File: src/rtl/usb_tx_pkt_ctrl.sv
// USB tx packet controller: feeds SYNC, PID and payload bytes to the serializer and enforces the
// inter-packet gap. Define USB_TXC_WDOG_EN to build in the WAIT_END watchdog.
module usb_tx_pkt_ctrl #(
  parameter int unsigned IPG_CYCLES  = 8,
  parameter int unsigned WDOG_CYCLES = 256
) (
  input  logic       clock,
  input  logic       reset,
  input  logic       pkt_req,
  input  logic [1:0] pkt_type,
  input  logic [3:0] pkt_pid,
  input  logic       pl_valid,
  input  logic [7:0] pl_data,
  input  logic       pl_last,
  output logic       pl_ready,
  output logic       pkt_ack,
  output logic       pkt_done,
  output logic       pkt_err,
  output logic       busy,
  output logic       SYN_GEN_LD,
  output logic       TX_LOAD,
  output logic       CRC_16,
  output logic       TX_LAST_BYTE,
  output logic [7:0] tx_data,
  input  logic       TX_READY_LD,
  input  logic       T_lastbit
);

  localparam logic [1:0] TypeHs   = 2'd0;
  localparam logic [1:0] TypeTok  = 2'd1;
  localparam logic [1:0] TypeData = 2'd2;
  localparam logic [1:0] TypeRsvd = 2'd3;

`ifdef USB_TXC_WDOG_EN
  localparam int unsigned CntMax = (IPG_CYCLES > WDOG_CYCLES) ? IPG_CYCLES : WDOG_CYCLES;
`else
  localparam int unsigned CntMax = IPG_CYCLES;
  // WDOG_CYCLES only sizes the watchdog, which is not built here.
  if (WDOG_CYCLES == 0) begin : g_wdog_unused
  end
`endif
  localparam int unsigned CntW = (CntMax > 1) ? $clog2(CntMax) : 1;

  typedef enum logic [2:0] {StIdle, StSync, StPid, StPayload, StWaitEnd, StGap} state_e;

  state_e          state_q, state_d;
  logic [1:0]      type_q, type_d;
  logic [3:0]      pid_q, pid_d;
  logic            ack_q, ack_d, done_q, done_d, err_q, err_d;
  logic            reject_q, reject_d;
  logic            second_q, second_d;
  logic [CntW-1:0] cnt_q, cnt_d;
  logic            hold_valid_q, hold_last_q, got_last_q;
  logic [7:0]      hold_data_q;
  logic            consume, pl_accept;

  always_comb begin
    state_d  = state_q;
    type_d   = type_q;
    pid_d    = pid_q;
    ack_d    = 1'b0;
    done_d   = 1'b0;
    err_d    = 1'b0;
    reject_d = reject_q && pkt_req;
    second_d = second_q;
    consume  = 1'b0;
    case (state_q)
      StIdle: begin
        // A reserved request flags once, then is ignored until the requester lets go.
        if (pkt_req && !reject_q) begin
          if (pkt_type == TypeRsvd) begin
            err_d    = 1'b1;
            reject_d = 1'b1;
          end else begin
            ack_d    = 1'b1;
            type_d   = pkt_type;
            pid_d    = pkt_pid;
            second_d = 1'b0;
            state_d  = StSync;
          end
        end
      end
      StSync: if (TX_READY_LD) state_d = StPid;
      StPid: if (TX_READY_LD) state_d = (type_q == TypeHs) ? StWaitEnd : StPayload;
      StPayload: begin
        if (TX_READY_LD) begin
          // Tokens carry exactly two bytes: last must be clear on byte 0 and set on byte 1.
          if (!hold_valid_q || (type_q == TypeTok && hold_last_q != second_q)) begin
            err_d   = 1'b1;
            state_d = StGap;
          end else begin
            consume  = 1'b1;
            second_d = 1'b1;
            if (hold_last_q) state_d = StWaitEnd;
          end
        end
      end
      StWaitEnd: begin
        if (T_lastbit) begin
          done_d  = 1'b1;
          state_d = StGap;
        end
`ifdef USB_TXC_WDOG_EN
        else if (cnt_q == CntW'(WDOG_CYCLES - 1)) begin
          err_d   = 1'b1;
          state_d = StGap;
        end
`endif
      end
      StGap: if (cnt_q == CntW'(IPG_CYCLES - 1)) state_d = StIdle;
      default: state_d = StIdle;
    endcase
  end

  always_comb begin
    cnt_d = '0;
`ifdef USB_TXC_WDOG_EN
    if (state_d == state_q && (state_q == StGap || state_q == StWaitEnd)) cnt_d = cnt_q + 1'b1;
`else
    if (state_d == state_q && state_q == StGap) cnt_d = cnt_q + 1'b1;
`endif
  end

  // Refill is allowed in the cycle the held byte is consumed, so back-to-back bytes see no bubble.
  assign pl_ready  = (state_q == StPayload || (state_q == StPid && type_q != TypeHs)) &&
                     !got_last_q && (!hold_valid_q || consume);
  assign pl_accept = pl_valid && pl_ready;

  always_ff @(posedge clock or negedge reset) begin
    if (!reset) begin
      state_q  <= StIdle;
      type_q   <= TypeHs;
      pid_q    <= 4'h0;
      ack_q    <= 1'b0;
      done_q   <= 1'b0;
      err_q    <= 1'b0;
      reject_q <= 1'b0;
      second_q <= 1'b0;
      cnt_q    <= '0;
    end else begin
      state_q  <= state_d;
      type_q   <= type_d;
      pid_q    <= pid_d;
      ack_q    <= ack_d;
      done_q   <= done_d;
      err_q    <= err_d;
      reject_q <= reject_d;
      second_q <= second_d;
      cnt_q    <= cnt_d;
    end
  end

  always_ff @(posedge clock or negedge reset) begin
    if (!reset) begin
      hold_valid_q <= 1'b0;
      hold_last_q  <= 1'b0;
      hold_data_q  <= 8'h00;
      got_last_q   <= 1'b0;
    end else if (state_q == StIdle || state_q == StGap) begin
      hold_valid_q <= 1'b0;
      hold_last_q  <= 1'b0;
      got_last_q   <= 1'b0;
    end else if (pl_accept) begin
      hold_valid_q <= 1'b1;
      hold_data_q  <= pl_data;
      hold_last_q  <= pl_last;
      if (pl_last) got_last_q <= 1'b1;
    end else if (consume) begin
      hold_valid_q <= 1'b0;
    end
  end

  always_comb begin
    SYN_GEN_LD   = 1'b0;
    TX_LOAD      = 1'b0;
    TX_LAST_BYTE = 1'b0;
    tx_data      = 8'h00;
    case (state_q)
      StSync: begin
        SYN_GEN_LD = 1'b1;
        TX_LOAD    = 1'b1;
        tx_data    = 8'h80;
      end
      StPid: begin
        TX_LOAD      = 1'b1;
        TX_LAST_BYTE = (type_q == TypeHs);
        tx_data      = {~pid_q, pid_q};
      end
      StPayload: begin
        TX_LOAD      = 1'b1;
        TX_LAST_BYTE = hold_valid_q && hold_last_q;
        tx_data      = hold_data_q;
      end
      StWaitEnd: TX_LAST_BYTE = 1'b1;
      default: ;
    endcase
  end

  assign CRC_16   = (type_q == TypeData) &&
                    (state_q == StPid || state_q == StPayload || state_q == StWaitEnd);
  assign busy     = (state_q != StIdle);
  assign pkt_ack  = ack_q;
  assign pkt_done = done_q;
  assign pkt_err  = err_q;

endmodule

File: config.mk
export PLATFORM = asap7
export DESIGN_NAME = usb_tx_pkt_ctrl
export DESIGN_NICKNAME = d
export VERILOG_FILES = /design/src/rtl/usb_tx_pkt_ctrl.sv
export SDC_FILE = /design/constraint.sdc
export NUM_CORES = 1
export LEC_CHECK = 0
export BUFFER_PORTS_ARGS = -buffer_cell BUFx2_ASAP7_75t_R
export CAP_MARGIN = 10
export CORE_MARGIN = 2
export CORE_UTILIZATION = 35
export CORNER = BC
export DETAILED_ROUTE_END_ITERATION = 10
export SLEW_MARGIN = 10
export SYNTH_ARGS = -nofsm -noshare
export SYNTH_HDL_FRONTEND = slang
export SYNTH_SLANG_ARGS = --single-unit
File: constraint.sdc
# times in ps, capacitances in fF
create_clock -name clock -period 440 [get_ports clock]
set_input_delay 44 -clock clock [delete_from_list [all_inputs] [get_ports clock]]
set_output_delay 44 -clock clock [all_outputs]
set_load 2 [all_outputs]
File: asap7_excerpts/config.mk
# Some lines of asap7/config.mk
# A value set with ?= is a default, which the design's own settings replace.
export DONT_USE_CELLS          = *x1p*_ASAP7* *xp*_ASAP7*
export DONT_USE_CELLS          += SDF* ICG*
export IO_PLACER_H             ?= M4
export IO_PLACER_V             ?= M5
export PLACE_DENSITY ?= 0.60
export MIN_ROUTING_LAYER       ?= M2
export MIN_CLK_ROUTING_LAYER   ?= M4
export MAX_ROUTING_LAYER       ?= M7
File: asap7_excerpts/tech.lef
# Some lines of asap7/lef/asap7_tech_1x_201209.lef
LAYER M2
  TYPE ROUTING ;
  DIRECTION HORIZONTAL ;
  WIDTH 0.018 ;
  PITCH 0.045 0.036 ;
END M2
LAYER M3
  TYPE ROUTING ;
  DIRECTION VERTICAL ;
  PITCH 0.036 ;
  WIDTH 0.018 ;
END M3
LAYER M4
  TYPE ROUTING ;
  DIRECTION HORIZONTAL ;
  PITCH 0.048 ;
  WIDTH 0.024 ;
END M4
LAYER M5
  TYPE ROUTING ;
  DIRECTION VERTICAL ;
  PITCH 0.048 ;
  WIDTH 0.024 ;
END M5
LAYER M6
  TYPE ROUTING ;
  DIRECTION HORIZONTAL ;
  PITCH 0.064 ;
  WIDTH 0.032 ;
END M6
LAYER M7
  TYPE ROUTING ;
  DIRECTION VERTICAL ;
  PITCH 0.064 ;
  WIDTH 0.032 ;
  TYPE ROUTING ;
  DIRECTION VERTICAL ;
END M7
# Some lines of asap7/lef/asap7sc7p5t_28_R_1x_220121a.lef
SITE asap7sc7p5t
  CLASS CORE ;
  SIZE 0.054 BY 0.270 ;
END asap7sc7p5t
File: asap7_excerpts/setRC.tcl
# Some lines of asap7/setRC.tcl
# Resistance in kohm and capacitance in fF, per um of wire. Final timing uses extracted values instead.
set_layer_rc -layer M2 -resistance 4.62311E-02 -capacitance 1.84542E-01
set_layer_rc -layer M3 -resistance 3.63251E-02 -capacitance 1.53955E-01
set_layer_rc -layer M4 -resistance 2.03083E-02 -capacitance 1.89434E-01
set_layer_rc -layer M5 -resistance 1.93005E-02 -capacitance 1.71593E-01
set_layer_rc -layer M6 -resistance 1.18619E-02 -capacitance 1.76146E-01
set_layer_rc -layer M7 -resistance 1.25311E-02 -capacitance 1.47030E-01
set_wire_rc -signal -resistance 3.23151E-02 -capacitance 1.73323E-01
set_wire_rc -clock -resistance 5.13971E-02 -capacitance 1.44549E-01
File: asap7_excerpts/cells.lib
/* Excerpt of the cell library that the flow read, with its values unchanged. Cells: for some kinds
   of gate, the type with the most instances after synthesis (run 1). Some cells of the worst setup
   path after synthesis (run 1) are included. Some of that path's arcs have their delay table, with
   only the index points near the path's slews and loads. Units and nominal conditions, the same in
   each file, are given once. Other cells, attributes and tables are omitted. */
/* asap7/lib/NLDM/asap7sc7p5t_INVBUF_RVT_FF_nldm_220122.lib.gz */
library (asap7sc7p5t_INVBUF_RVT_FF_nldm_211120) {
  delay_model : table_lookup;
  capacitive_load_unit (1,ff);
  leakage_power_unit : "1pW";
  time_unit : "1ps";
  voltage_unit : "1V";
  nom_temperature : 0;
  nom_voltage : 0.77;
  operating_conditions (PVT_0P77V_0C) {
    process : 1;
    temperature : 0;
    voltage : 0.77;
  }
  lu_table_template (delay_template_7x7_x1) {
    variable_1 : input_net_transition;
    variable_2 : total_output_net_capacitance;
  }
  cell (BUFx6f_ASAP7_75t_R) {
    area : 0.1458;
    pin (Y) {
      direction : output;
      function : "A";
      max_capacitance : 184.32;
      timing () {
        related_pin : "A";
        timing_sense : positive_unate;
        timing_type : combinational;
        cell_rise (delay_template_7x7_x1) {
          index_1 ("5, 10, 20");
          index_2 ("2.88, 5.76, 11.52, 23.04");
          values ( \
            "11.1796, 12.8783, 15.8158, 21.211", \
            "12.7552, 14.4453, 17.3573, 22.7503", \
            "15.2904, 17.0001, 19.9247, 25.3504" \
          );
        }
      }
    }
    pin (A) {
      direction : input;
      capacitance : 1.33316;
      rise_capacitance : 1.33316;
      fall_capacitance : 1.32962;
    }
  }
  cell (INVx1_ASAP7_75t_R) {
    area : 0.04374;
    leakage_power () {
      value : 32.6162;
    }
    pin (Y) {
      direction : output;
      function : "!A";
      max_capacitance : 46.08;
    }
    pin (A) {
      direction : input;
      capacitance : 0.683716;
      rise_capacitance : 0.683678;
      fall_capacitance : 0.683716;
    }
  }
  cell (INVx5_ASAP7_75t_R) {
    area : 0.10206;
    pin (Y) {
      direction : output;
      function : "!A";
      max_capacitance : 184.32;
      timing () {
        related_pin : "A";
        timing_sense : negative_unate;
        timing_type : combinational;
        cell_fall (delay_template_7x7_x1) {
          index_1 ("5, 10, 20");
          index_2 ("2.88, 5.76");
          values ( \
            "4.2963, 5.71274", \
            "5.29277, 7.09776", \
            "6.59726, 9.01964" \
          );
        }
      }
    }
    pin (A) {
      direction : input;
      capacitance : 3.22842;
      rise_capacitance : 3.22842;
      fall_capacitance : 3.22213;
    }
  }
}
/* asap7/lib/NLDM/asap7sc7p5t_OA_RVT_FF_nldm_211120.lib.gz */
library (asap7sc7p5t_OA_RVT_FF_nldm_211120) {
  cell (OA21x2_ASAP7_75t_R) {
    area : 0.10206;
    leakage_power () {
      value : 118.393;
    }
    pin (Y) {
      direction : output;
      function : "(A1 * B) + (A2 * B)";
      max_capacitance : 92.16;
    }
    pin (A1) {
      direction : input;
      capacitance : 0.618357;
      rise_capacitance : 0.61012;
      fall_capacitance : 0.618357;
    }
    pin (A2) {
      direction : input;
      capacitance : 0.64849;
      rise_capacitance : 0.64849;
      fall_capacitance : 0.648421;
    }
    pin (B) {
      direction : input;
      capacitance : 0.636321;
      rise_capacitance : 0.636321;
      fall_capacitance : 0.629252;
    }
  }
}
/* asap7/lib/NLDM/asap7sc7p5t_SIMPLE_RVT_FF_nldm_211120.lib.gz */
library (asap7sc7p5t_SIMPLE_RVT_FF_nldm_250407) {
  lu_table_template (delay_template_7x7) {
    variable_1 : input_net_transition;
    variable_2 : total_output_net_capacitance;
  }
  cell (AND3x1_ASAP7_75t_R) {
    area : 0.08748;
    cell_leakage_power : 64.4823;
    leakage_power () {
      value : 64.4823;
    }
    pin (Y) {
      direction : output;
      function : "(A * B * C)";
      max_capacitance : 46.08;
    }
    pin (A) {
      direction : input;
      capacitance : 0.653322;
      rise_capacitance : 0.652422;
      fall_capacitance : 0.653322;
    }
    pin (B) {
      direction : input;
      capacitance : 0.612447;
      rise_capacitance : 0.612447;
      fall_capacitance : 0.601276;
    }
    pin (C) {
      direction : input;
      capacitance : 0.645417;
      rise_capacitance : 0.645417;
      fall_capacitance : 0.633478;
    }
  }
  cell (AND4x1_ASAP7_75t_R) {
    area : 0.10206;
    pin (Y) {
      direction : output;
      function : "(A * B * C * D)";
      max_capacitance : 46.08;
      timing () {
        related_pin : "C";
        timing_sense : positive_unate;
        timing_type : combinational;
        cell_rise (delay_template_7x7) {
          index_1 ("5, 10, 20");
          index_2 ("1.44, 2.88");
          values ( \
            "24.1138, 28.9572", \
            "24.868, 29.7015", \
            "26.2972, 31.1271" \
          );
        }
      }
    }
    pin (A) {
      direction : input;
      capacitance : 0.65759;
      rise_capacitance : 0.656388;
      fall_capacitance : 0.65759;
    }
    pin (B) {
      direction : input;
      capacitance : 0.613859;
      rise_capacitance : 0.613859;
      fall_capacitance : 0.603316;
    }
    pin (C) {
      direction : input;
      capacitance : 0.612111;
      rise_capacitance : 0.612111;
      fall_capacitance : 0.600632;
    }
    pin (D) {
      direction : input;
      capacitance : 0.630056;
      rise_capacitance : 0.630056;
      fall_capacitance : 0.617848;
    }
  }
  cell (NAND2x1_ASAP7_75t_R) {
    area : 0.08748;
    cell_leakage_power : 73.0228;
    leakage_power () {
      value : 73.0228;
    }
    pin (Y) {
      direction : output;
      function : "(!A) + (!B)";
      max_capacitance : 46.08;
    }
    pin (A) {
      direction : input;
      capacitance : 1.07898;
      rise_capacitance : 1.07898;
      fall_capacitance : 1.04531;
    }
    pin (B) {
      direction : input;
      capacitance : 1.08055;
      rise_capacitance : 1.07894;
      fall_capacitance : 1.08055;
    }
  }
}
/* asap7/lib/NLDM/asap7sc7p5t_SEQ_RVT_FF_nldm_220123.lib */
library (asap7sc7p5t_SEQ_RVT_FF_nldm_220123) {
  lu_table_template (delay_template_7x7) {
    variable_1 : input_net_transition;
    variable_2 : total_output_net_capacitance;
  }
  cell (DFFASRHQNx1_ASAP7_75t_R) {
    area : 0.37908;
    leakage_power () {
      value : 190.671;
    }
    pin (QN) {
      direction : output;
      function : "IQN";
      max_capacitance : 46.08;
      timing () {
        related_pin : "CLK";
        timing_sense : non_unate;
        timing_type : rising_edge;
        cell_rise (delay_template_7x7) {
          index_1 ("5, 10, 20");
          index_2 ("0.72, 1.44");
          values ( \
            "36.9439, 40.4758", \
            "38.459, 42.001", \
            "41.1668, 44.7092" \
          );
        }
      }
    }
    pin (CLK) {
      direction : input;
      capacitance : 0.503152;
      rise_capacitance : 0.503152;
      fall_capacitance : 0.502958;
    }
    pin (D) {
      direction : input;
      capacitance : 0.623429;
      rise_capacitance : 0.623429;
      fall_capacitance : 0.620511;
    }
    pin (RESETN) {
      direction : input;
      capacitance : 0.802909;
      rise_capacitance : 0.802909;
      fall_capacitance : 0.800303;
    }
    pin (SETN) {
      direction : input;
      capacitance : 1.16446;
      rise_capacitance : 1.16211;
      fall_capacitance : 1.16446;
    }
    ff (IQN,IQNN) {
      clear : "!SETN";
      clocked_on : "CLK";
      next_state : "!D";
      preset : "!RESETN";
    }
  }
}
# Yosys cells after proc, flatten, opt, wreduce, memory -nomap -nowiden
# Index checks and enable logic that the tools add are counted.
# classes
bitwise	3
n_eq_ne	15
n_reduce_logical	32
addsub	1
n_mux	45
# ops
cell	count
$mux 3	11
$mux 1	29
$pmux 8 s3	1
$pmux 3 s6	1
$logic_and 1x1->1	10
$eq 3x3->1 const B	3
$ne 2x2->1 const B	4
$reduce_bool 2->1	4
$eq 3x2->1 const B	2
$logic_or 1x1->1	6
$reduce_bool 3->1	2
$reduce_and 5->1	1
$eq 2x2->1 const B	2
$not 4->4	1
$pmux 1 s2	2
$reduce_and 2->1	2
$add 3x1->3 const B	1
$eq 3x1->1 const B	1
$eq 3x3->1	1
$logic_not 1->1	3
$logic_not 3->1	1
$pmux 1 s3	1
$reduce_and 3->1	1
$reduce_or 3->1	1
other kinds (4)	5
# totals
out_inout_bits	17
register_bits	28
inputBits	21
wordCells	109

# Longest topological paths before layout
# Gate-level depths: netlist (run 1).
# depth
depth_word	11
mapped_depth	8

# Worst setup path before layout (run 1)
# Ideal clock, no wire load.
# synth_path
kind	flip-flop to output port
from	reg state_q[2]
to	out pl_ready
t_arrival_ps	137.3
stages_incl_launch_ff	6
required_ps	396.0
path_slack_ps	258.7
cell_sequence	DFFASRHQNx1 BUFx6f INVx5 OR4x1 OAI21x1 AND4x1
# synth_via
elab_chain_len	5
elab_cells_between_ends	8
classes_between	2 x eq/ne; 1 x mux; 5 x reduce/logical
# synth_lines
element	line	rtl
from (decl)	46	state_e state_q, state_d;
from (signal assigned)	131	state_q <= StIdle;
from (signal assigned)	141	state_q <= state_d;
$eq 3x2->1	125	assign pl_ready = (state_q == StPayload || (state_q == StPid && type_q != TypeHs)) &&
$logic_and 1x1->1	125	
$logic_or 1x1->1	125	
$logic_and 1x1->1	125	
$logic_and 1x1->1 (*)	126	!got_last_q && (!hold_valid_q || consume);
to (decl)	15	output logic pl_ready,
# Every way passes the cells marked *; elsewhere a longest branch is shown, timed or not.

# Final worst setup path (run 1)
# layout_path
from	reg state_q[0]
to	out tx_data[1]
# layout_via
elab_chain_len	2
elab_cells_between_ends	4
classes_between	3 x eq/ne; 1 x mux
# layout_lines
element	line	rtl
$eq 3x2->1 or $eq 3x1->1 (tied branches)	178	case (state_q)
$pmux 8 s3 (*)	178	
to (decl)	24	output logic [7:0] tx_data,
# Marks and branches as above.

# The excerpt's cells in the synthesized netlist (run 1)
# synth_cell_usage
lib_cell	count	area_um2
DFFASRHQNx1	28	10.614
INVx1	20	0.875
OA21x2	17	1.735
NAND2x1	12	1.050
AND3x1	11	0.962
AND4x1	2	0.204
BUFx6f	1	0.146
INVx5	1	0.102
other types (25)	64	7.698
total	156	23.386

# Cell delays on the worst setup path before layout (run 1)
# Ideal clock, no wire load.
# synth_path_start
kind	flip-flop to output port
launch_clk_at_ps	0.0
# synth_path_arcs
lib_cell	pins	edge_in_out	input_transition_ps	fanout	load_fF	cell_delay_ps
DFFASRHQNx1	CLK->QN	rise->rise	0.0	1	1.33	38.4
BUFx6f	A->Y	rise->rise	17.7	10	9.05	18.1
INVx5	A->Y	rise->fall	12.6	6	3.80	6.3
OR4x1	D->Y	fall->fall	7.2	3	2.67	32.7
OAI21x1	A2->Y	fall->rise	19.7	2	1.85	13.9
AND4x1	C->Y	rise->rise	18.3	1	2.00	27.9
# synth_capture
t_arrival_ps	137.3
required_ps	396.0
path_slack_ps	258.7

==> flow_summary.json, run 1 <==
{
  "gp_congestion": 0.5318,
  "critical_path_depth": 4,
  "number_of_h_tree_levels": 1,
  "vias": 1568,
  "cts.repair_timing.setup_buffer_count": 0,
  "yosysWarnings": 1,
  "synth_comb_area_leader": "compound AO/OA/AOI/OAI gates",
  "via_count_of_the_first_global_routing_pass": 1515,
  "residual_drc": 0,
  "timing.critical_path.fanout_max": 11,
  "cts_resized": 0,
  "initial_utilization": 0.3687,
  "run_status": "finished, final reports clean",
  "type_of_destination_of_the_critical_path": "primary output",
  "synth-adder-area-share": 0,
  "synth-simple-area-share": 0.2145,
  "leakagePower_nw": 13.27,
  "synth_sequential_area_ratio": 0.4539,
  "final-hold-violation-count": 0,
  "number_of_clock_sinks_seen_by_cts": 28,
  "cts_root_buffer": "BUFx2_ASAP7_75t_R",
  "fin_total_pwr_uw": 483.8,
  "final.period_utilization": 0.5990,
  "crit_arrival_ps": 220,
  "die_area_um2": 148.2,
  "syn_avg_cell_area_um2": 0.1499,
  "final.setup_skew_ps": 3.791,
  "worstPathCellList": "INVx1 > OR3x4 > OAI22x1 > BUFx2",
  "n_fill_cell": 356,
  "drt.antenna.violating_nets": 0,
  "critPathSlowestCell": "DFFASRHQNx1_ASAP7_75t_R",
  "hold_buffers": 0,
  "pin_count": 38,
  "synth_xor_area_frac": 0.01434,
  "synth.top_cell.area_share": 0.4539,
  "area_of_the_core_um2": 63.42,
  "post_drt_wl_per_cell_um": 1.708,
  "synth-compound-area-share": 0.2257,
  "setup-violations-final": 0,
  "via_per_inst": 5.723,
  "worst_r2r_path_depth": 5,
  "grt_overflow": 0,
  "synthCells": 156,
  "first_pass_iters": 2,
  "total_power_per_unit_cell_area_nw_per_um2": 17200,
  "fin_worst_hold_slack_ps": 13.16,
  "areaGrowthSynthToFinish_pct": 20.26,
  "total_cts_buffers": 3,
  "synth_area_um2": 23.39,
  "clock_path_buffers": 2,
  "grt.total_usage": 0.03831,
  "cap_viol_max_count": 0,
  "rsz0062_at_grt": "no",
  "num_antenna_cells": 0,
  "fin_setup_tns_ps": 0,
  "finish.net_count": 238,
  "startpoint_class": "register",
  "finalWirelength_um": 468,
  "post-dp-hpwl_um": 380.7,
  "tritoncts": "built",
  "stdcell_area_um2": 28.12,
  "hp-class": "input port to async pin",
  "proportion_of_layout_cells_with_a_drive_suffix_above_1": 0.3611,
  "worst_skew_pair.late_latency_ps": 38,
  "synth.distinct_cells": 33,
  "clk_pin_slew_worst_paths_ps": 36,
  "synth-seq-cells": 28,
  "timing.critical_path.max_delay_family": "flip-flops",
  "critical_path.n_buffers_inverters": 2,
  "port_buffers": 37,
  "max_slew.worst_pin.slew_ps": 91.67,
  "postPlaceCellArea_um2": 27.83,
  "first_iter_violations": 37,
  "die_height_um": 12.17,
  "grt_max_degree": 29,
  "final_core_utilization": 0.4434,
  "grt_first_pass_wirelength_um": 749,
  "worst-setup-path-type": "register to primary output",
  "die_w_um": 12.17,
  "crit_required_ps": 396,
  "synth_top_cell_by_area": "DFFASRHQNx1_ASAP7_75t_R",
  "max_freq_mhz": 3794,
  "report.final.slew_viol_count": 0,
  "relSlewSlack": 0.7135,
  "synth.area.top_cells": "DFFASRHQNx1_ASAP7_75t_R 45%, OA21x2_ASAP7_75t_R 7.4%, NAND2x1_ASAP7_75t_R 4.5%",
  "final.min_clock_period_ps": 263.5,
  "fp-row-count": 29,
  "vdd_drop_max_uv": 3198,
  "timing.critical_path.slowest_cell_delay_ps": 73
}
[layout by cell type (no fill, tap or decap)]
master / netlist / layout
AND2x2_ASAP7_75t_R: 7 / 7
AND3x1_ASAP7_75t_R: 11 / 11
AND3x4_ASAP7_75t_R: 1 / 1
AND4x1_ASAP7_75t_R: 2 / 2
AO211x2_ASAP7_75t_R: 1 / 1
AO21x1_ASAP7_75t_R: 6 / 6
AO221x1_ASAP7_75t_R: 1 / 1
AO22x1_ASAP7_75t_R: 3 / 3
AO32x1_ASAP7_75t_R: 3 / 3
AOI21x1_ASAP7_75t_R: 4 / 4
BUFx2_ASAP7_75t_R: 1 / 40
DFFASRHQNx1_ASAP7_75t_R: 28 / 28
INVx1_ASAP7_75t_R: 20 / 20
INVx3_ASAP7_75t_R: 0 / 1
INVx5_ASAP7_75t_R: 1 / 1
NAND2x1_ASAP7_75t_R: 12 / 12
NAND2x2_ASAP7_75t_R: 1 / 1
NAND3x2_ASAP7_75t_R: 1 / 1
NOR2x1_ASAP7_75t_R: 5 / 5
OA211x2_ASAP7_75t_R: 1 / 1
OA21x2_ASAP7_75t_R: 17 / 17
OAI21x1_ASAP7_75t_R: 5 / 5
OAI22x1_ASAP7_75t_R: 5 / 5
OR2x2_ASAP7_75t_R: 3 / 3
OR2x6_ASAP7_75t_R: 1 / 1
OR3x4_ASAP7_75t_R: 2 / 2
OR4x1_ASAP7_75t_R: 4 / 4
TIEHIx1_ASAP7_75t_R: 1 / 28
XOR2x1_ASAP7_75t_R: 1 / 1
XOR2x2_ASAP7_75t_R: 1 / 1
[registers in the layout, summed over array words and instances, names as in the netlist]
name and flops:
cnt_q 3, hold_valid_q 1, pid_q 4, hold_data_q 8
reject_q 1, hold_last_q 1, pkt_ack 1, pkt_done 1
state_q 3, type_q 2, second_q 1, pkt_err 1
got_last_q 1
[power breakdown]
| part | switching (mW) | total (mW) | internal, mW |
|---|---|---|---|
| combinational | 0.123 | 0.256 | 0.133 |
| clock | 0.0298 | 0.0406 | 0.0108 |
| sequential | 0.0501 | 0.187 | 0.137 |
| total | 0.203 | 0.484 | 0.281 |
[area by class of cell]
class                           count  area [um^2]  share of cell area
Multi-Input combinational cell     98        10.63              0.3779
Sequential cell                    28        10.61              0.3774
Timing Repair Buffer               37        2.697             0.09590
Tap cell                           58        1.691             0.06013
Tie cell                           28        1.225             0.04355
Inverter                           21       0.9769             0.03473
Clock buffer                        3       0.2187            0.007776
Clock inverter                      1      0.07290            0.002592
[cell usage after synthesis (all sizes together)]
cell	n
AND2	7
AND3	12
AND4	2
AO21	6
AO211	1
AO22	3
AO221	1
AO32	3
AOI21	4
BUF	8
DFFASRHQN	28
INV	21
NAND2	13
NAND3	1
NOR2	5
OA21	17
OA211	1
OAI21	5
OAI22	5
OR2	4
OR3	2
OR4	4
TIEHI	1
XOR2	2
[through the flow]
step                setup WS (ps)  std cells
floorplan                   258.7        183
global placement            222.1        270
detailed placement          224.2        270
CTS                         175.5        274
global route                168.9        274
finish                      176.5        274
[final timing paths]
| kind | from | slack [ps] | end |
|---|---|---|---|
| min in group clock | pkt_pid[3] | 13 | pid_q[3]$_DFFE_PN0P_ |
| setup reg to reg | state_q[2]$_DFF_PN0_ | 221 | hold_last_q$_DFFE_PN0P_ |
| hold reg to reg | cnt_q[2]$_DFF_PN0_ | 41 | cnt_q[2]$_DFF_PN0_ |
| setup / recovery | state_q[0]$_DFF_PN0_ | 176 | tx_data[1] |
| hold / removal | reset | 13 | cnt_q[0]$_DFF_PN0_ |
| max in group asynchronous | reset | 404 | hold_last_q$_DFFE_PN0P_ |
[logic make-up after synthesis]
logic type | after synthesis
buf+inv | 29
compound gates | 46
flops | 28
simple gates | 50
other cells | 1
xor+xnor | 2
[per-layer routing]
metal / global-route usage / up-vias / wire [um]
M5: 0.02071 / 0 / 36
M3: 0.07456 / 71 / 222
M6: 0 / 0 / 0
M4: 0.006904 / 28 / 28
M7: 0 / - / 0
M1: - / 618 / -
M2: 0.08498 / 851 / 180
No activity file was read; power rests on OpenSTA's default activity.
==> run 2, diff against run 1 <==
==> constraint.sdc (replaced) <==
# times in ps, capacitances in fF
create_clock -name clock -period 270 [get_ports clock]
set_input_delay 27 -clock clock [delete_from_list [all_inputs] [get_ports clock]]
set_output_delay 27 -clock clock [all_outputs]
set_load 2 [all_outputs]
==> run 2 against run 1 <==
Clock power up 97%. Sequential share of layout area down 1.4 points. Sequential power up 65%. Final area up 4.0%. Count of clock-buffer cells in the layout up 1. Worst setup slack worse by 160 ps. Register-to-register slack worse by 170 ps. Power up 67%. Cell count up 5.1%. Sequential cell count unchanged. Die area unchanged. Global-route usage up 0.14 points. Largest power group unchanged. Highest routed layer unchanged.
==> flow_summary.json, run 2 (same netlist as run 1, synthesis figures left out) <==
{
  "leakagePower_nw": 13.98,
  "crit_arrival_ps": 225,
  "max_freq_mhz": 3963,
  "startpoint_class": "register",
  "stdcell_area_um2": 29.25,
  "gp_congestion": 0.5400,
  "finish.net_count": 252,
  "grt.total_usage": 0.03969,
  "hold_path.startpoint": "TX_READY_LD",
  "setup-violations-final": 0,
  "first_iter_violations": 57,
  "terminus_of_the_critical_flop_to_flop_path": "hold_last_q$_DFFE_PN0P_",
  "number_of_h_tree_levels": 1,
  "clock_path_buffers": 2,
  "report.final.slew_viol_count": 0,
  "initial_utilization": 0.3687,
  "final_cells": 288,
  "timing.critical_path.fanout_max": 11,
  "residual_drc": 0,
  "worst_hold_path.endpoint": "state_q[0]$_DFF_PN0_",
  "via_per_inst": 5.840,
  "vdd_drop_max_uv": 4458,
  "first_pass_iters": 4,
  "grt_max_degree": 29,
  "total_cts_buffers": 3,
  "relSlewSlack": 0.7155,
  "areaGrowthSynthToFinish_pct": 25.06,
  "die_height_um": 12.17,
  "tritoncts": "built",
  "run_status": "finished, final reports clean",
  "largest_reg_flops": 8,
  "type_of_destination_of_the_critical_path": "primary output",
  "total_power_per_unit_cell_area_nw_per_um2": 27650,
  "final.min_clock_period_ps": 252.4,
  "die_w_um": 12.17,
  "critical_path.reg2reg.startpoint": "state_q[2]$_DFF_PN0_",
  "n_fill_cell": 338,
  "reg2reg_setup_slack_ps": 49,
  "postPlaceCellArea_um2": 27.83,
  "crit_required_ps": 243,
  "worst-setup-path-type": "register to primary output",
  "vias": 1682,
  "proportion_of_layout_cells_with_a_drive_suffix_above_1": 0.4000,
  "port_buffers": 37,
  "fin_setup_tns_ps": 0,
  "post-dp-hpwl_um": 374.1,
  "post_drt_wl_per_cell_um": 1.660,
  "cts_root_buffer": "BUFx2_ASAP7_75t_R",
  "number_of_clock_sinks_seen_by_cts": 28,
  "cap_viol_max_count": 0,
  "die_area_um2": 148.2,
  "num_antenna_cells": 0,
  "place.detailed.instances": 270,
  "max_slew.worst_pin.slew_ps": 91.03,
  "fp-row-count": 29,
  "finalWirelength_um": 478,
  "final_core_utilization": 0.4611,
  "grt_overflow": 0,
  "worst_r2r_path_depth": 5,
  "grt_first_pass_wirelength_um": 775,
  "area_of_the_core_um2": 63.42,
  "hp-class": "input port to register",
  "rsz0062_at_grt": "no",
  "final.period_utilization": 0.9346,
  "final-hold-violation-count": 0,
  "commonest_non_fill_non_tap_cell_in_the_layout": "BUFx2_ASAP7_75t_R",
  "worst_skew_pair.late_latency_ps": 38,
  "pin_count": 38,
  "most-common-layout-cells": "54 x BUFx2_ASAP7_75t_R, 28 x DFFASRHQNx1_ASAP7_75t_R, 28 x TIEHIx1_ASAP7_75t_R",
  "drt.antenna.violating_nets": 0,
  "clk_pin_slew_worst_paths_ps": 35,
  "final.setup_skew_ps": 3.694,
  "via_count_of_the_first_global_routing_pass": 1536,
  "reg_top3": "hold_data_q: 8 flops, pid_q: 4 flops",
  "hold_depth": 2,
  "max_flop_register": "hold_data_q"
}
==> run 2: area by class of cell <==
type / count / area, um^2 / share of cell area
clock buffers: 4 / 0.3937 / 0.01346
repair buffers: 51 / 3.718 / 0.1271
multi-input cells: 98 / 10.63 / 0.3634
flip-flops and latches: 28 / 10.61 / 0.3629
well taps: 58 / 1.691 / 0.05783
tie cells: 28 / 1.225 / 0.04187
inverters: 21 / 0.9769 / 0.03340
==> run 2: what timing repair did <==
action,4_1_cts,5_1_grt
hold buffers,14,0
setup buffers,0,0
gates resized for setup,0,0
hold endpoints to repair,30,0
==> run 2: worst max-delay path by stage <==
stage                       startpoint                    endpoint  slack (ps)
6_report          state_q[0]$_DFF_PN0_                  tx_data[6]          18
5_1_grt           state_q[0]$_DFF_PN0_                  tx_data[6]          11
4_1_cts           state_q[0]$_DFF_PN0_                  tx_data[6]          20
3_5_place_dp      state_q[2]$_DFF_PN0_     hold_last_q$_DFFE_PN0P_          58
3_3_place_gp      state_q[2]$_DFF_PN0_        state_q[0]$_DFF_PN0_          59
2_1_floorplan  hold_last_q$_DFFE_PN0P_  hold_data_q[0]$_DFFE_PN0P_          93
==> run 2: metrics by stage <==
| stage | setup slack, ps | total power, mW | hold WS (ps) |
|---|---|---|---|
| after floorplan | 93.43 | 0.6678 | 10.10 |
| after CTS | 19.81 | 0.8133 | 2.712 |
| after global routing | 10.80 | 0.8391 | 1.418 |
| after global placement | 58.58 | 0.7319 | 39.16 |
| after detailed placement | 57.76 | 0.7319 | 39.48 |
| final | 17.65 | 0.8087 | 3.632 |
==> run 2: per-layer routing <==
metal  part of all wire  up-vias  wire [um]  global-route usage
M3                 0.49       92        236             0.08026
M2                 0.36      916        172             0.08397
M4                0.071       28         34            0.009559
M6                    0        0          0                   0
M1                    -      646          -                   -
M7                    0        -          0                   0
M5                0.071        0         34             0.01962
==> run 2: where the power goes <==
group / total [mW] / switching (mW) / internal (mW)
sequential: 0.308 / 0.0837 / 0.224
clock: 0.0798 / 0.0477 / 0.0321
combinational: 0.421 / 0.201 / 0.220
==> run 2: worst max-delay path, cell delays in order (launching register included) <==
cell and delay [ps]:
DFFASRHQNx1_ASAP7_75t_R 74, INVx1_ASAP7_75t_R 34, AND3x1_ASAP7_75t_R 36, AO22x1_ASAP7_75t_R 24, BUFx2_ASAP7_75t_R 16
==> run 3, diff against run 2 <==
==> constraint.sdc (replaced) <==
# times in ps, capacitances in fF
create_clock -name clock -period 290 [get_ports clock]
set_input_delay 29 -clock clock [delete_from_list [all_inputs] [get_ports clock]]
set_output_delay 29 -clock clock [all_outputs]
set_load 2 [all_outputs]
==> run 3 against run 2 <==
Global-route usage about the same. Routed wire length decreased by 1.5%. Worst setup slack improved by 20 ps. Count of clock-buffer cells in the layout unchanged.
==> flow_summary.json, run 3 (same netlist as run 1, synthesis figures left out) <==
{
  "pin_count": 38,
  "final.setup_skew_ps": 3.773,
  "area_of_the_core_um2": 63.42,
  "final_cells": 282,
  "total_power_per_unit_cell_area_nw_per_um2": 26000,
  "max_flop_register": "hold_data_q",
  "grt_overflow": 0,
  "clk_pin_slew_worst_paths_ps": 34,
  "cts_root_buffer": "BUFx2_ASAP7_75t_R",
  "max_freq_mhz": 3956,
  "largest_reg_flops": 8,
  "initial_utilization": 0.3687,
  "most-common-layout-cells": "48 x BUFx2_ASAP7_75t_R, 28 x DFFASRHQNx1_ASAP7_75t_R, 28 x TIEHIx1_ASAP7_75t_R",
  "die_w_um": 12.17,
  "layout.area.seq_um2": 10.61,
  "die_height_um": 12.17,
  "crit_required_ps": 261,
  "first_iter_violations": 61,
  "via_count_of_the_first_global_routing_pass": 1480,
  "number_of_h_tree_levels": 1,
  "areaGrowthSynthToFinish_pct": 23.19,
  "residual_drc": 0,
  "post-dp-hpwl_um": 376.3,
  "commonest_non_fill_non_tap_cell_in_the_layout": "BUFx2_ASAP7_75t_R",
  "report.final.slew_viol_count": 0,
  "final-hold-violation-count": 0,
  "finish.net_count": 246,
  "hp-class": "input port to register",
  "proportion_of_layout_cells_with_a_drive_suffix_above_1": 0.3839,
  "total_cts_buffers": 3,
  "worst_skew_pair.late_latency_ps": 38,
  "grt_first_pass_wirelength_um": 774,
  "grt.total_usage": 0.03979,
  "type_of_destination_of_the_critical_path": "primary output",
  "setup-violations-final": 0,
  "post_drt_wl_per_cell_um": 1.670,
  "grt_max_degree": 29,
  "run_status": "finished, final reports clean",
  "crit_arrival_ps": 224,
  "worst-setup-path-type": "register to primary output",
  "stdcell_area_um2": 28.81,
  "final.period_utilization": 0.8717,
  "postPlaceCellArea_um2": 27.83,
  "port_buffers": 37,
  "final.min_clock_period_ps": 252.8,
  "gp_congestion": 0.5377,
  "final_core_utilization": 0.4543,
  "timing.critical_path.fanout_max": 11,
  "startpoint_class": "register",
  "first_pass_iters": 4,
  "place.detailed.instances": 270,
  "number_of_clock_sinks_seen_by_cts": 28,
  "n_fill_cell": 354,
  "vias": 1644,
  "reg_top3": "hold_data_q: 8 flops, pid_q: 4 flops",
  "finalWirelength_um": 471,
  "hold_buffers": 4,
  "rsz0062_at_grt": "no",
  "tritoncts": "built",
  "drt.antenna.violating_nets": 0,
  "cts_resized": 0,
  "cts.repair_timing.setup_buffer_count": 0,
  "via_per_inst": 5.830,
  "relSlewSlack": 0.7138,
  "vdd_drop_max_uv": 3715,
  "max_slew.worst_pin.slew_ps": 91.57,
  "fin_setup_tns_ps": 0,
  "multiInputGateArea_um2": 10.63,
  "die_area_um2": 148.2,
  "clock_path_buffers": 2,
  "leakagePower_nw": 13.72,
  "fp-row-count": 29,
  "cap_viol_max_count": 0,
  "num_antenna_cells": 0
}
==> run 3: changes by cell type in the layout (fill, tap and decap cells not counted), sizes merged <==
| cell | previous run | this run |
|---|---|---|
| BUF | 55 | 49 |
==> run 3: layout make-up <==
type,instances,share of cell area
tie,28,0.04251
tap,58,0.05870
clock buffer,4,0.01366
timing repair buffer,45,0.1139
multi-input combinational,98,0.3689
inverter,21,0.03391
sequential,28,0.3684
==> run 3: stage by stage <==
| step | hold WS [ps] | worst slack (ps) | total power [mW] |
|---|---|---|---|
| 6_report | 1.407 | 37.22 | 0.7492 |
| 5_1_grt | 0.2100 | 27.35 | 0.7806 |
| 4_1_cts | 0.2837 | 38.04 | 0.7542 |
| 3_5_place_dp | 39.39 | 77.26 | 0.6818 |
| 3_3_place_gp | 39.21 | 78.92 | 0.6813 |
| 2_1_floorplan | 12.10 | 113.4 | 0.6217 |
==> run 3: worst max-delay path: stages, from the launching register on <==
cell                     delay, ps
DFFASRHQNx1_ASAP7_75t_R         74
INVx1_ASAP7_75t_R               34
AND3x1_ASAP7_75t_R              35
AO22x1_ASAP7_75t_R              24
BUFx2_ASAP7_75t_R               16
==> run 3: where the power goes <==
group,internal (mW),switching (mW),leakage (nW)
sequential,0.208,0.0776,3.17
combinational,0.204,0.186,10.3
clock,0.0298,0.0432,0.283
==> run 3: path summary, 6_finish.rpt <==
| path | slack (ps) | from | end | depth (start not counted) |
|---|---|---|---|---|
| setup / recovery | 37 | state_q[0]$_DFF_PN0_ | tx_data[6] | 4 |
| hold / removal | 1 | pl_data[7] | hold_data_q[7]$_DFFE_PN0P_ | 2 |
| setup reg to reg | 71 | state_q[2]$_DFF_PN0_ | hold_data_q[3]$_DFFE_PN0P_ | 5 |
| hold reg to reg | 40 | cnt_q[2]$_DFF_PN0_ | cnt_q[2]$_DFF_PN0_ | 1 |
| max in group asynchronous | 257 | reset | second_q$_DFFE_PN0P_ | 2 |
| min in group asynchronous | 10 | reset | cnt_q[1]$_DFF_PN0_ | 2 |
==> run 3: routing by layer <==
metal / wire length (um) / GRT usage
M2: 176 / 0.08763
M6: 0 / 0
M3: 229 / 0.07843
M7: 0 / 0
M5: 30 / 0.01962
M4: 33 / 0.008497
